[config.mk]
export PLATFORM = asap7
export DESIGN_NAME = pipelined_shifter
export DESIGN_NICKNAME = d
export VERILOG_FILES = /design/src/rtl/pipelined_shifter.sv
export SDC_FILE = /design/constraint.sdc
export NUM_CORES = 1
export LEC_CHECK = 0
export BUFFER_PORTS_ARGS = -buffer_cell BUFx4_ASAP7_75t_R
export CORE_MARGIN = 2.5
export CORE_UTILIZATION = 60
export CORNER = TC
export CTS_CLUSTER_SIZE = 20
export DETAILED_ROUTE_END_ITERATION = 16
export PLACE_DENSITY = 0.94
export SYNTH_ARGS = -nofsm -noshare
export SYNTH_HDL_FRONTEND = slang
export SYNTH_SLANG_ARGS = --single-unit
[constraint.sdc]
# times in ps, capacitances in fF
create_clock -name Clk -period 274 [get_ports Clk]
set_input_delay 13.7 -clock Clk [delete_from_list [all_inputs] [get_ports Clk]]
set_output_delay 13.7 -clock Clk [all_outputs]
set_load 5 [all_outputs]
[src/rtl/pipelined_shifter.sv]
// pipelined_shifter: WIDTH-bit shift/rotate unit built as SHW = log2(WIDTH) register stages.
// Stage k shifts or rotates by 2^k when bit k of the shift amount is set. A valid/ready
// handshake provides full backpressure, and results leave in acceptance order.
//
// Ports:
//   Clk      - clock, rising edge
//   Rst_n    - asynchronous active-low reset
//   InValid  - input beat valid
//   InReady  - block accepts a beat this cycle
//   In       - operand
//   Shamt    - shift amount, 0..WIDTH-1
//   Op       - 000 SLL, 001 SRL, 010 SRA, 011 ROR, 100 ROL, others pass-through
//   OutValid - result valid
//   OutReady - downstream accepts the result
//   Out      - result
//   Carry    - last bit shifted/rotated out (only with SHIFTER_FLAGS_EN)
//   Zero     - Out == 0 (only with SHIFTER_FLAGS_EN)
//
// Optional feature: define SHIFTER_FLAGS_EN to add the Carry and Zero outputs.
module pipelined_shifter #(
    parameter int unsigned WIDTH = 16,
    localparam int unsigned SHW = $clog2(WIDTH)
) (
    input  logic             Clk,
    input  logic             Rst_n,
    input  logic             InValid,
    output logic             InReady,
    input  logic [WIDTH-1:0] In,
    input  logic [SHW-1:0]   Shamt,
    input  logic [2:0]       Op,
    output logic             OutValid,
    input  logic             OutReady,
    output logic [WIDTH-1:0] Out
`ifdef SHIFTER_FLAGS_EN
    ,
    output logic             Carry,
    output logic             Zero
`endif
);

    localparam logic [2:0] OpSll = 3'b000;
    localparam logic [2:0] OpSrl = 3'b001;
    localparam logic [2:0] OpSra = 3'b010;
    localparam logic [2:0] OpRor = 3'b011;
    localparam logic [2:0] OpRol = 3'b100;

    localparam logic [WIDTH-1:0] Ones = '1;

    logic             advance;
    logic             dec_left;
    logic             dec_rot;
    logic             dec_fill;
    logic [SHW-1:0]   dec_shamt;

    // Stage registers; stage SHW-1 is the output register.
    logic [SHW-1:0]   valid_q;
    logic [WIDTH-1:0] data_q    [SHW];
    // Control travels only as far as the last stage that consumes it.
    logic [SHW-2:0]   left_q;
    logic [SHW-2:0]   rot_q;
    logic [SHW-2:0]   fill_q;
    logic [SHW-1:0]   shamt_q   [SHW-1];

    // Inputs seen by each stage's combinational shifter.
    logic [SHW-1:0]   src_valid;
    logic [SHW-1:0]   src_left;
    logic [SHW-1:0]   src_rot;
    logic [SHW-1:0]   src_fill;
    logic [SHW-1:0]   src_shamt [SHW];
    logic [WIDTH-1:0] src_data  [SHW];
    logic [WIDTH-1:0] nxt_data  [SHW];

    logic             unused_shamt;

    // The whole pipe moves together, so a stalled output register freezes every stage.
    assign advance  = !valid_q[SHW-1] || OutReady;
    assign InReady  = advance && Rst_n;
    assign OutValid = valid_q[SHW-1];
    assign Out      = data_q[SHW-1];

    // Op decoded once; pass-through ops become a zero-distance shift.
    always_comb begin
        dec_left  = 1'b0;
        dec_rot   = 1'b0;
        dec_fill  = 1'b0;
        dec_shamt = Shamt;
        case (Op)
            OpSll: dec_left = 1'b1;
            OpSrl: dec_fill = 1'b0;
            OpSra: dec_fill = In[WIDTH-1];
            OpRor: dec_rot  = 1'b1;
            OpRol: begin
                dec_left = 1'b1;
                dec_rot  = 1'b1;
            end
            default: dec_shamt = '0;
        endcase
    end

    assign src_valid = {valid_q[SHW-2:0], InValid};
    assign src_left  = {left_q, dec_left};
    assign src_rot   = {rot_q, dec_rot};
    assign src_fill  = {fill_q, dec_fill};

    for (genvar k = 0; k < SHW; k++) begin : g_stage
        localparam int unsigned N = 1 << k;

        logic [WIDTH-1:0] d;
        logic [WIDTH-1:0] left_res;
        logic [WIDTH-1:0] right_res;

        if (k == 0) begin : g_first
            assign src_data[k]  = In;
            assign src_shamt[k] = dec_shamt;
        end else begin : g_next
            assign src_data[k]  = data_q[k-1];
            assign src_shamt[k] = shamt_q[k-1];
        end

        assign d         = src_data[k];
        assign left_res  = (d << N) | (src_rot[k] ? d >> (WIDTH - N) : '0);
        assign right_res = (d >> N) |
                           (src_rot[k] ? d << (WIDTH - N) : (src_fill[k] ? ~(Ones >> N) : '0));
        // Shift amount is carried pre-shifted, so bit 0 always controls the current stage.
        assign nxt_data[k] = !src_shamt[k][0] ? d : (src_left[k] ? left_res : right_res);
    end

    // The final stage only looks at bit 0 of its shift amount.
    assign unused_shamt = ^src_shamt[SHW-1][SHW-1:1];

    always_ff @(posedge Clk or negedge Rst_n) begin
        if (!Rst_n) begin
            valid_q <= '0;
            left_q  <= '0;
            rot_q   <= '0;
            fill_q  <= '0;
            for (int unsigned k = 0; k < SHW; k++) begin
                data_q[k] <= '0;
            end
            for (int unsigned k = 0; k < SHW - 1; k++) begin
                shamt_q[k] <= '0;
            end
        end else if (advance) begin
            // Bubbles move with the pipe; their data is loaded but never marked valid.
            valid_q <= src_valid;
            left_q  <= src_left[SHW-2:0];
            rot_q   <= src_rot[SHW-2:0];
            fill_q  <= src_fill[SHW-2:0];
            for (int unsigned k = 0; k < SHW; k++) begin
                data_q[k] <= nxt_data[k];
            end
            for (int unsigned k = 0; k < SHW - 1; k++) begin
                shamt_q[k] <= src_shamt[k] >> 1;
            end
        end
    end

`ifdef SHIFTER_FLAGS_EN
    logic [SHW-1:0] carry_q;
    logic [SHW-1:0] src_carry;
    logic [SHW-1:0] nxt_carry;
    logic           zero_q;

    assign src_carry = {carry_q[SHW-2:0], 1'b0};

    // Each shifting stage overwrites the carry with the last bit it pushes out; because
    // stages shift in increasing distance, the final value is the last bit out overall.
    for (genvar k = 0; k < SHW; k++) begin : g_carry
        localparam int unsigned N = 1 << k;
        assign nxt_carry[k] = !src_shamt[k][0] ? src_carry[k] :
                              (src_left[k] ? src_data[k][WIDTH-N] : src_data[k][N-1]);
    end

    always_ff @(posedge Clk or negedge Rst_n) begin
        if (!Rst_n) begin
            carry_q <= '0;
            zero_q  <= 1'b0;
        end else if (advance) begin
            carry_q <= nxt_carry;
            zero_q  <= (nxt_data[SHW-1] == '0);
        end
    end

    assign Carry = carry_q[SHW-1];
    assign Zero  = zero_q;
`endif

endmodule
==> metrics.csv, run 1 <==
metric,value,unit
status,completed,
whs,4.28,ps
timing_hold_violations_final,0,
synthTopCellsByArea,"DFFASRHQNx1 44%, AO21x1 5.4%, AOI21x1 5.3%, AND2x2 5.2%, OA211x2 4.8%",
synth_common_cells,"83 x DFFASRHQNx1, 63 x INVx1, 44 x AO21x1",
cp.required,260,ps
maxSlewHeadroom,45.9,%
ys_warn_count,1,
setup_viol,0,
syn_area_per_cell,0.140,sq um
port_buffers,44,
grt_pass1_vias,4697,
m3WireLength,755,microns
cts.sinks,83,
rsz0062_at_grt,no,
start_util,62.3,%
synthFlopType,DFFASRHQNx1,
leakage,53.3,nW
overflow,0,
syn2layout_area_growth,18.3,%
critPathCaptureType,primary output,
vias_per_cell,6.99,
clk_latency,64,ps
yosysMostFrequentCell,DFFASRHQNx1,
clockBufferDepth,2,
ff_latch_area,31.5,sq um
numCtsBuffers,9,
synth-seq-cells,83,
final_max_slew_viol_count,0,
cts_htree_levels,3,
wl_m2,436,microns
clock_skew,4.28,ps
cp-start-kind,register,
cts_root_buf,BUFx4,
ys_async_sr_fraction,100,%
gp_congestion,0.551,
drt.antenna.violating_nets,0,
grt_usage,6.74,%
drive_gt1_share,34.2,%
power_density,22900,nW/um^2
die_width,15.9,microns
cts.clk_slew.worst_paths,25,ps
irDropWorstVdd,12.3,mV
crit_type,register to primary output,
drtIter0Drc,141,
die_h,15.9,microns
ios,45,
dp.cells,684,
routed_wl,1.39,mm
setup-tns-final,0,ps
die_area,252,sq um
yosysSeqAreaShare,44.4,%
vias,5122,
grt_max_degree,84,
worstMarginPinSlew,173,ps
maxCapViolCount,0,
finalCritPeriodShare,96.2,%
diodes,0,
min_path_type,input pin to register,
max_clock_freq,3.79,GHz
cp.arrival,250,ps
dr.pass1.iters,4,
cts_tree,done,
yosysUniqueCellTypes,28,
hpwl,1.03,mm
num_rows,39,
drc_errors,0,
synth_top_area_cell,DFFASRHQNx1,
final-instance-count-excl-fill,733,
nNetsFinal,677,
syn_area,70.8,sq um
wl_per_cell,1.89,microns
synth_top_area_share,44.4,%
fill_cells,508,
min_period,264,ps
synthCells,505,
multi_input_area,33.3,sq um
cp_max_fo,25,
grt_first_pass_wirelength,2.24,mm
core,114,sq um
m4_length,164,microns
==> power by group <==
part / switching, mW / internal (mW) / total [mW]
clock network: 0.119 / 0.107 / 0.226
logic: 0.496 / 0.473 / 0.969
registers: 0.144 / 0.581 / 0.725
==> path summary, 6_finish.rpt <==
path / start / end / slack [ps] / depth (start not counted)
max: valid_q[3] / InReady / 10 / 3
max in group asynchronous: Rst_n / shamt_q[4] / 203 / 4
min: Op[0] / fill_q[0] / 4 / 4
min in group asynchronous: Rst_n / Out[2] / 10 / 4
max reg2reg: valid_q[3] / g_stage[1].d[9] / 20 / 6
min reg2reg: valid_q[2] / valid_q[3] / 53 / 1
==> worst max-delay path, cell delays in order (launching register included) <==
cell         delay (ps)
DFFASRHQNx1          64
OR2x4                54
AND2x2               32
BUFx4                30
==> metrics by stage <==
| step | cell area, sq um | utilization, % | setup slack [ps] | total power [mW] |
|---|---|---|---|---|
| global placement | 79.5 | 69.9 | 46.3 | 1.66 |
| floorplan | 74.4 | - | 48.8 | 1.51 |
| detailed placement | 79.5 | 69.9 | 41.6 | 1.68 |
| CTS | 83.6 | 73.6 | 2.54 | 1.92 |
| finish | 83.7 | 73.6 | 10.4 | 1.92 |
| global route | 83.7 | 73.6 | 4.29 | 1.99 |
==> routing by layer <==
metal | global-route usage (%) | share of wire (%)
M7 | 0 | 0
M6 | 0 | 0
M5 | 1.96 | 2.2
M4 | 2.16 | 12
M3 | 14.9 | 54
M2 | 13.5 | 31
==> placed cells by master, fill, tap and decap left out <==
| cell | Yosys | final |
|---|---|---|
| AND2x2 | 42 | 42 |
| AOI21x1 | 32 | 32 |
| NOR2x1 | 8 | 8 |
| BUFx8 | 0 | 2 |
| INVx2 | 1 | 1 |
| AO22x1 | 7 | 7 |
| DFFASRHQNx1 | 83 | 83 |
| OR3x1 | 23 | 23 |
| INVx4 | 0 | 1 |
| INVx1 | 63 | 63 |
| OA21x2 | 29 | 29 |
| NOR2x2 | 1 | 1 |
| AND4x1 | 1 | 1 |
| INVx3 | 0 | 2 |
| BUFx4 | 0 | 53 |
| BUFx2 | 30 | 34 |
| AOI211x1 | 6 | 6 |
| OR2x4 | 0 | 1 |
| BUFx10 | 0 | 1 |
| AO221x1 | 18 | 18 |
| NAND2x1 | 32 | 32 |
| OA222x2 | 8 | 8 |
| OAI22x1 | 2 | 2 |
| AO21x1 | 44 | 44 |
| OR2x6 | 1 | 1 |
| AND3x1 | 19 | 19 |
| BUFx3 | 8 | 11 |
| TIEHIx1 | 1 | 83 |
| OA22x2 | 4 | 4 |
| BUFx6f | 2 | 4 |
| AND5x1 | 1 | 1 |
| OAI21x1 | 9 | 9 |
| OA211x2 | 29 | 29 |
==> kinds of logic (layout without fill, tap and decap cells) <==
kind of cell	Yosys count	after routing	share of synthesized area, %
AOI/OAI and AO/OA	188	188	30.8
buffers and inverters	104	172	8.46
DFF	83	83	44.4
other	1	83	0.0618
and+or+nand+nor	129	129	16.2
==> area by class of cell <==
class	instances	area share (%)
well taps	78	2.72
inverters	64	3.36
repair buffers	92	10.1
tie cells	83	4.33
clock buffers	13	1.85
multi-input cells	317	39.8
flip-flops and latches	83	37.6
clock inverters	3	0.279
==> sequential cells by signal, indices dropped and copies added, names as in the netlist <==
signal     flops
shamt_q        6
Out           16
fill_q         3
valid_q        4
g_stage.d     48
rot_q          3
left_q         3
==> what timing repair did <==
| action | CTS | global route |
|---|---|---|
| endpoints found under the hold margin | 111 | 1 |
| hold buffers | 32 | 1 |
| setup endpoints to repair | 1 | 1 |
| cloned | 0 | 0 |
| setup buffers | 1 | 0 |
| pin swaps | 0 | 0 |
| resized for setup | 0 | 1 |
(Power assumes the default switching activity.)
==> inputs of run 2 (changes only) <==
--- a/config.mk
+++ b/config.mk
@@ -5,13 +5,14 @@
 export SDC_FILE = /design/constraint.sdc
 export NUM_CORES = 1
 export LEC_CHECK = 0
+export ABC_AREA = 1
 export BUFFER_PORTS_ARGS = -buffer_cell BUFx4_ASAP7_75t_R
 export CORE_MARGIN = 2.5
-export CORE_UTILIZATION = 60
+export CORE_UTILIZATION = 61
 export CORNER = TC
 export CTS_CLUSTER_SIZE = 20
 export DETAILED_ROUTE_END_ITERATION = 16
-export PLACE_DENSITY = 0.94
+export PLACE_DENSITY = 0.95
 export SYNTH_ARGS = -nofsm -noshare
 export SYNTH_HDL_FRONTEND = slang
 export SYNTH_SLANG_ARGS = --single-unit
==> metrics.csv, run 2 <==
metric,value,unit,change
wl_per_cell,1.76,microns,-6.9%
crit_type,register to register,,
power_density,22300,nW/um^2,-2.9%
cts.sinks,83,,unchanged
start_util,63.6,%,+1.4 points
yosysSeqAreaShare,40.9,%,-3.5 points
crit_cells,5,,+2
synthTopCellsByArea,"DFFASRHQNx1 41%, NAND2x1 7.9%, AOI22x1 7.0%, AOI21x1 6.7%, AO21x1 6.6%",,
overflow,0,,unchanged
endpoint,g_stage[1].d[10],,
drtIter0Drc,80,,-43%
min_path_type,input pin to async pin,,
rsz0062_at_grt,no,,
irDropWorstVdd,20.9,mV,+70%
gr-usage-m3,15.5,%,+0.59 points
clk_latency,64,ps,about the same
hpwl,1.06,mm,+2.8%
grt_pass1_vias,5273,,+12%
port_buffers,44,,unchanged
rr_worst_depth,5,,-1
cp.required,322,ps,+61 ps
cp.arrival,308,ps,+58 ps
core,121,sq um,+6.2%
die_area,263,sq um,+4.6%
drc_errors,0,,unchanged
violations,negative hold slack,,
syn_area,76.8,sq um,+8.5%
cp-start-kind,register,,
synth_common_cells,"83 x DFFASRHQNx1, 77 x INVx1, 69 x NAND2x1",,
setup_viol,0,,unchanged
syn2layout_area_growth,18.0,%,
synth_top_area_share,40.9,%,-3.5 points
internal_power,1.16,mW,-0.44%
status,finished with violations,,
m2_usage,13.8,%,+0.30 points
numCtsBuffers,9,,unchanged
syn_area_per_cell,0.132,sq um,-5.5%
routed_wl,1.45,mm,+4.6%
critPathCaptureType,register,,
seqPwrFrac,36.7,%,-1.1 points
crit_path_start,valid_q[3],,
vias,5311,,+3.7%
cts_htree_levels,3,,unchanged
cp_max_fo,112,,+350%
final-instance-count-excl-fill,824,,+12%
finalCritPeriodShare,95.1,%,-1.1 points
timing_hold_violations_final,6,,+6
leakage,60.1,nW,+13%
synthFlopType,DFFASRHQNx1,,
rrSetupSlack,13,ps,-7 ps
slowest_stage,DFFASRHQNx1,,
clock_skew,4.14,ps,-0.141 ps
worst_path_largest_cell_delay,72,ps,+8 ps
setup-tns-final,0,ps,unchanged
drt.antenna.violating_nets,0,,unchanged
synth-seq-cells,83,,unchanged
nNetsFinal,766,,+13%
worstMarginPinSlew,159,ps,-13.9 ps
yosysUniqueCellTypes,23,,-18%
maxCapViolCount,0,,unchanged
ys_warn_count,1,,unchanged
ios,45,,unchanged
diodes,0,,unchanged
grt_first_pass_wirelength,2.45,mm,+9.6%
gp_congestion,0.529,,-4.0%
grt_max_degree,113,,+35%
final_cell_mix,"83 x DFFASRHQNx1, 83 x TIEHIx1, 76 x INVx1",,
switching_share,42.8,%,+3.2 points
fill_cells,530,,+4.3%
p_clk_share,10.8,%,-1.0 points
drive_gt1_share,26.6,%,-7.6 points
cts_setup_buffers,0,,-1
num_rows,40,,+2.6%
dr.pass1.iters,4,,unchanged
ys_async_sr_fraction,100,%,unchanged
min_period,261,ps,-2.98 ps
max_clock_freq,3.84,GHz,+1.1%
reg2reg_to,g_stage[1].d[10],,
cts.clk_slew.worst_paths,25,ps,about the same
dp.cells,762,,+11%
grt_usage,6.83,%,+0.090 points
combinationalPowerShare,52.5,%,+2.0 points
whs,-7.77,ps,-12.0 ps
maxSlewHeadroom,50.2,%,+4.3 points
crit_chain,NOR2x2 > BUFx24 > AND2x2 > AOI21x1 > BUFx2,,
r2r_start,valid_q[3],,
largest_reg_flops,48,,unchanged
final_max_slew_viol_count,0,,unchanged
vias_per_cell,6.45,,-7.8%
cts_tree,done,,
grt_use_m4,2.34,%,+0.17 points
clockBufferDepth,2,,unchanged
yosysMostFrequentCell,DFFASRHQNx1,,
synth_top_area_cell,DFFASRHQNx1,,
cts_root_buf,BUFx4,,
path_buf_inv,2,,+1
power_switching,0.864,mW,+14%
die_h,16.2,microns,+2.3%
die_width,16.2,microns,+2.3%
synthCells,580,,+15%
cpLargestDelayFamily,flip-flops,,
grt-busiest-layer,M3,,
-- run 2: final cells by class --
cell class              instances  area, sq um  area share [%]
multi-input cells             377         38.2            42.1
inverters                      78         3.51            3.88
clock inverters                 3        0.248           0.273
repair buffers                107         9.86            10.9
clock buffers                  13         1.44            1.59
flip-flops and latches         83         31.5            34.7
tie cells                      83         3.63            4.00
well taps                      80         2.33            2.57
-- run 2: logic make-up (layout without fill, tap and decap cells) --
| family | after synthesis | after routing | share of synthesized area [%] |
|---|---|---|---|
| compound gates | 213 | 213 | 30.7 |
| simple gates | 164 | 164 | 18.9 |
| buf+inv | 119 | 201 | 9.37 |
| flops | 83 | 83 | 40.9 |
| other cells | 1 | 83 | 0.0569 |
-- run 2: worst min-delay path, delay by kind of cell --
family                 cells  cell delay [ps]
buffers and inverters      3               80
-- run 2: worst min path at each step --
stage	startpoint	endpoint	cells after the start
after floorplan	Rst_n	Out[0]	0
after global placement	InValid	valid_q[0]	2
after detailed placement	InValid	valid_q[0]	2
after CTS	In[0]	g_stage[1].d[15]	5
after global routing	Rst_n	g_stage[3].d[9]	3
final	Rst_n	Out[1]	3
-- run 2: timing repair --
action,CTS,global route
endpoints found under the setup margin,0,1
hold buffers,46,0
hold endpoints to repair,106,0
gates resized for setup,0,2
-- run 2: metrics by stage --
| stage | cell area (sq um) | hold slack [ps] | utilization (%) | power (mW) | setup WS, ps |
|---|---|---|---|---|---|
| 2_1_floorplan | 80.4 | -7.46 | - | 1.61 | 57.4 |
| 3_3_place_gp | 85.6 | 46.2 | 70.9 | 1.76 | 39.1 |
| 3_5_place_dp | 85.6 | 46.5 | 70.9 | 1.79 | 31.2 |
| 4_1_cts | 90.6 | 1.60 | 75.0 | 2.01 | 0.295 |
| 5_1_grt | 90.7 | 1.73 | 75.1 | 2.09 | 4.98 |
| 6_report | 90.7 | -7.77 | 75.1 | 2.02 | 13.4 |
-- run 2: per-layer routing --
metal  part of all wire [%]  wire length, microns
M2                       35                   507
M3                       55                   800
M4                      8.0                   116
M5                      1.7                    25
M6                        0                     0
M7                        0                     0
-- run 2: power by group through the flow --
stage               registers [mW]  clock network (mW)  logic, mW
floorplan                    0.714                   0      0.896
global placement             0.745                   0       1.01
detailed placement           0.750                   0       1.04
CTS                          0.739               0.219       1.06
global route                 0.752               0.227       1.11
finish                       0.741               0.218       1.06
==> inputs of run 3 (changes only) <==
--- a/config.mk
+++ b/config.mk
@@ -8,11 +8,11 @@
 export ABC_AREA = 1
 export BUFFER_PORTS_ARGS = -buffer_cell BUFx4_ASAP7_75t_R
 export CORE_MARGIN = 2.5
-export CORE_UTILIZATION = 61
+export CORE_UTILIZATION = 55
 export CORNER = TC
 export CTS_CLUSTER_SIZE = 20
 export DETAILED_ROUTE_END_ITERATION = 16
-export PLACE_DENSITY = 0.95
+export PLACE_DENSITY = 0.88
 export SYNTH_ARGS = -nofsm -noshare
 export SYNTH_HDL_FRONTEND = slang
 export SYNTH_SLANG_ARGS = --single-unit
==> metrics.csv, run 3 (same netlist as run 2, synthesis figures left out) <==
metric,value,unit,change
status,completed,,
cts.clk_slew.worst_paths,23,ps,-2 ps
hold_start,Op[2],,
ff_latch_area,31.5,sq um,unchanged
crit_type,register to register,,
wl_per_cell,1.66,microns,-5.9%
drt.antenna.violating_nets,0,,unchanged
worstMarginPinSlew,159,ps,+0.168 ps
clockBufferDepth,2,,unchanged
r2r_start,valid_q[3],,
largest_reg_flops,48,,unchanged
critPathCaptureType,register,,
cts_tree,done,,
grt_pass1_vias,5114,,-3.0%
ios,45,,unchanged
start_util,56.2,%,-7.4 points
drive_gt1_share,27.3,%,+0.65 points
setup-tns-final,0,ps,unchanged
grt_usage,6.22,%,-0.60 points
final_max_slew_viol_count,0,,unchanged
cts_htree_levels,3,,unchanged
dr.pass1.iters,4,,unchanged
overflow,0,,unchanged
leakage,60.9,nW,+1.3%
power_density,22200,nW/um^2,-0.28%
total_power,2.03,mW,+0.62%
timing_hold_violations_final,0,,-6
multi_input_area,38.1,sq um,-0.15%
pre_cts_slack,37.9,ps,+6.68 ps
slowest_stage,DFFASRHQNx1,,
final-instance-count-excl-fill,838,,+1.7%
cp.arrival,309,ps,about the same
diodes,0,,unchanged
core,137,sq um,+13%
clock_skew,3.98,ps,-0.163 ps
grt_first_pass_wirelength,2.39,mm,-2.4%
finalCritPeriodShare,96.3,%,+1.2 points
hold_depth,4,,
rrSetupSlack,10,ps,-3 ps
fill_cells,626,,+18%
gp_congestion,0.545,,+3.0%
hpwl,1.06,mm,-0.11%
cts.sinks,83,,unchanged
dp.cells,772,,+1.3%
num_rows,43,,+7.5%
min_period,264,ps,+3.26 ps
die_h,16.8,microns,+3.7%
rr_worst_depth,6,,+1
fin_ws,10.1,ps,-3.26 ps
setup_viol,0,,unchanged
path_buf_inv,3,,+1
worst_path_largest_cell_delay,64,ps,-8 ps
cts_root_buf,BUFx4,,
grt_max_degree,49,,-57%
final_cell_mix,"83 x DFFASRHQNx1, 83 x TIEHIx1, 76 x INVx1",,
maxSlewHeadroom,50.2,%,-0.052 points
numCtsBuffers,9,,unchanged
die_area,283,sq um,+7.5%
min_path_type,input pin to register,,
reg2reg_to,left_q[1],,
nNetsFinal,775,,+1.2%
cp.required,319,ps,-2 ps
cpLargestDelayFamily,buffers and inverters,,
vias_per_cell,6.33,,-1.8%
vias,5306,,-0.094%
syn2layout_area_growth,19.1,%,
port_buffers,44,,unchanged
irDropWorstVdd,8.75,mV,-58%
rsz0062_at_grt,no,,
cp_max_fo,48,,-57%
clk_latency,63,ps,about the same
die_width,16.8,microns,+3.7%
drtIter0Drc,121,,+51%
drc_errors,0,,unchanged
routed_wl,1.39,mm,-4.3%
cp-start-kind,register,,
hold_path_end,fill_q[0],,
crit_chain,NOR2x1 > BUFx3 > BUFx10 > BUFx3 > NOR2x1 > AO21x1,,
max_clock_freq,3.79,GHz,-1.2%
maxCapViolCount,0,,unchanged
==> run 3: cell count changes in the layout (fill, tap and decap cells not counted) <==
cell | before | now
INVx2 | 0 | 1
NOR2x2 | 1 | 0
BUFx10 | 1 | 4
BUFx3 | 13 | 17
BUFx2 | 48 | 52
BUFx6f | 3 | 4
BUFx24 | 1 | 0
INVx3 | 3 | 0
NOR2x1 | 42 | 43
INVx5 | 1 | 0
==> run 3: how the worst max path moves through the flow <==
stage | start | to | cells past startpoint
6_report | valid_q[3] | left_q[1] | 6
5_1_grt | valid_q[3] | InReady | 5
4_1_cts | valid_q[3] | InReady | 5
2_1_floorplan | left_q[0] | g_stage[2].d[0] | 5
3_5_place_dp | valid_q[3] | left_q[1] | 5
3_3_place_gp | valid_q[3] | left_q[1] | 5
==> run 3: cell type report <==
class | count | share of cell area, %
Multi-Input combinational cell | 377 | 41.7
Sequential cell | 83 | 34.4
Timing Repair Buffer | 116 | 11.4
Tie cell | 83 | 3.97
Inverter | 78 | 3.82
Tap cell | 86 | 2.74
Clock buffer | 15 | 2.02
==> run 3: power by group <==
part | internal (mW) | total (mW) | switching (mW)
combinational | 0.479 | 1.06 | 0.580
clock | 0.124 | 0.234 | 0.111
sequential | 0.582 | 0.740 | 0.157
total | 1.18 | 2.03 | 0.848
==> run 3: what timing repair did <==
action / CTS / global route
hold buffers: 50 / 0
cloned: 0 / 0
pin swaps: 1 / 0
endpoints found under the hold margin: 59 / 0
setup buffers: 1 / 0
setup endpoints to repair: 1 / 1
resized for setup: 1 / 2
==> run 3: stage by stage <==
step / hold WS, ps / utilization (%) / area [sq um]
CTS: 1.37 / 66.9 / 91.5
global placement: 34.9 / 62.8 / 85.8
finish: 3.24 / 66.9 / 91.5
detailed placement: 35.0 / 62.8 / 85.8
global route: 0.565 / 66.9 / 91.5
floorplan: -7.46 / - / 80.4
==> run 3: layer usage <==
layer | vias up | track usage [%] | wire length [microns]
M1 | 2150 | - | -
M2 | 2900 | 13.1 | 503
M3 | 233 | 13.5 | 741
M4 | 23 | 1.79 | 113
M5 | 0 | 1.53 | 29
M6 | 0 | 0 | 0
M7 | - | 0 | 0
==> run 3: worst register-to-register path: stages (launching register included) <==
cell	delay, ps
DFFASRHQNx1	64
NOR2x1	19
BUFx3	25
BUFx10	34
BUFx3	70
NOR2x1	16
AO21x1	18
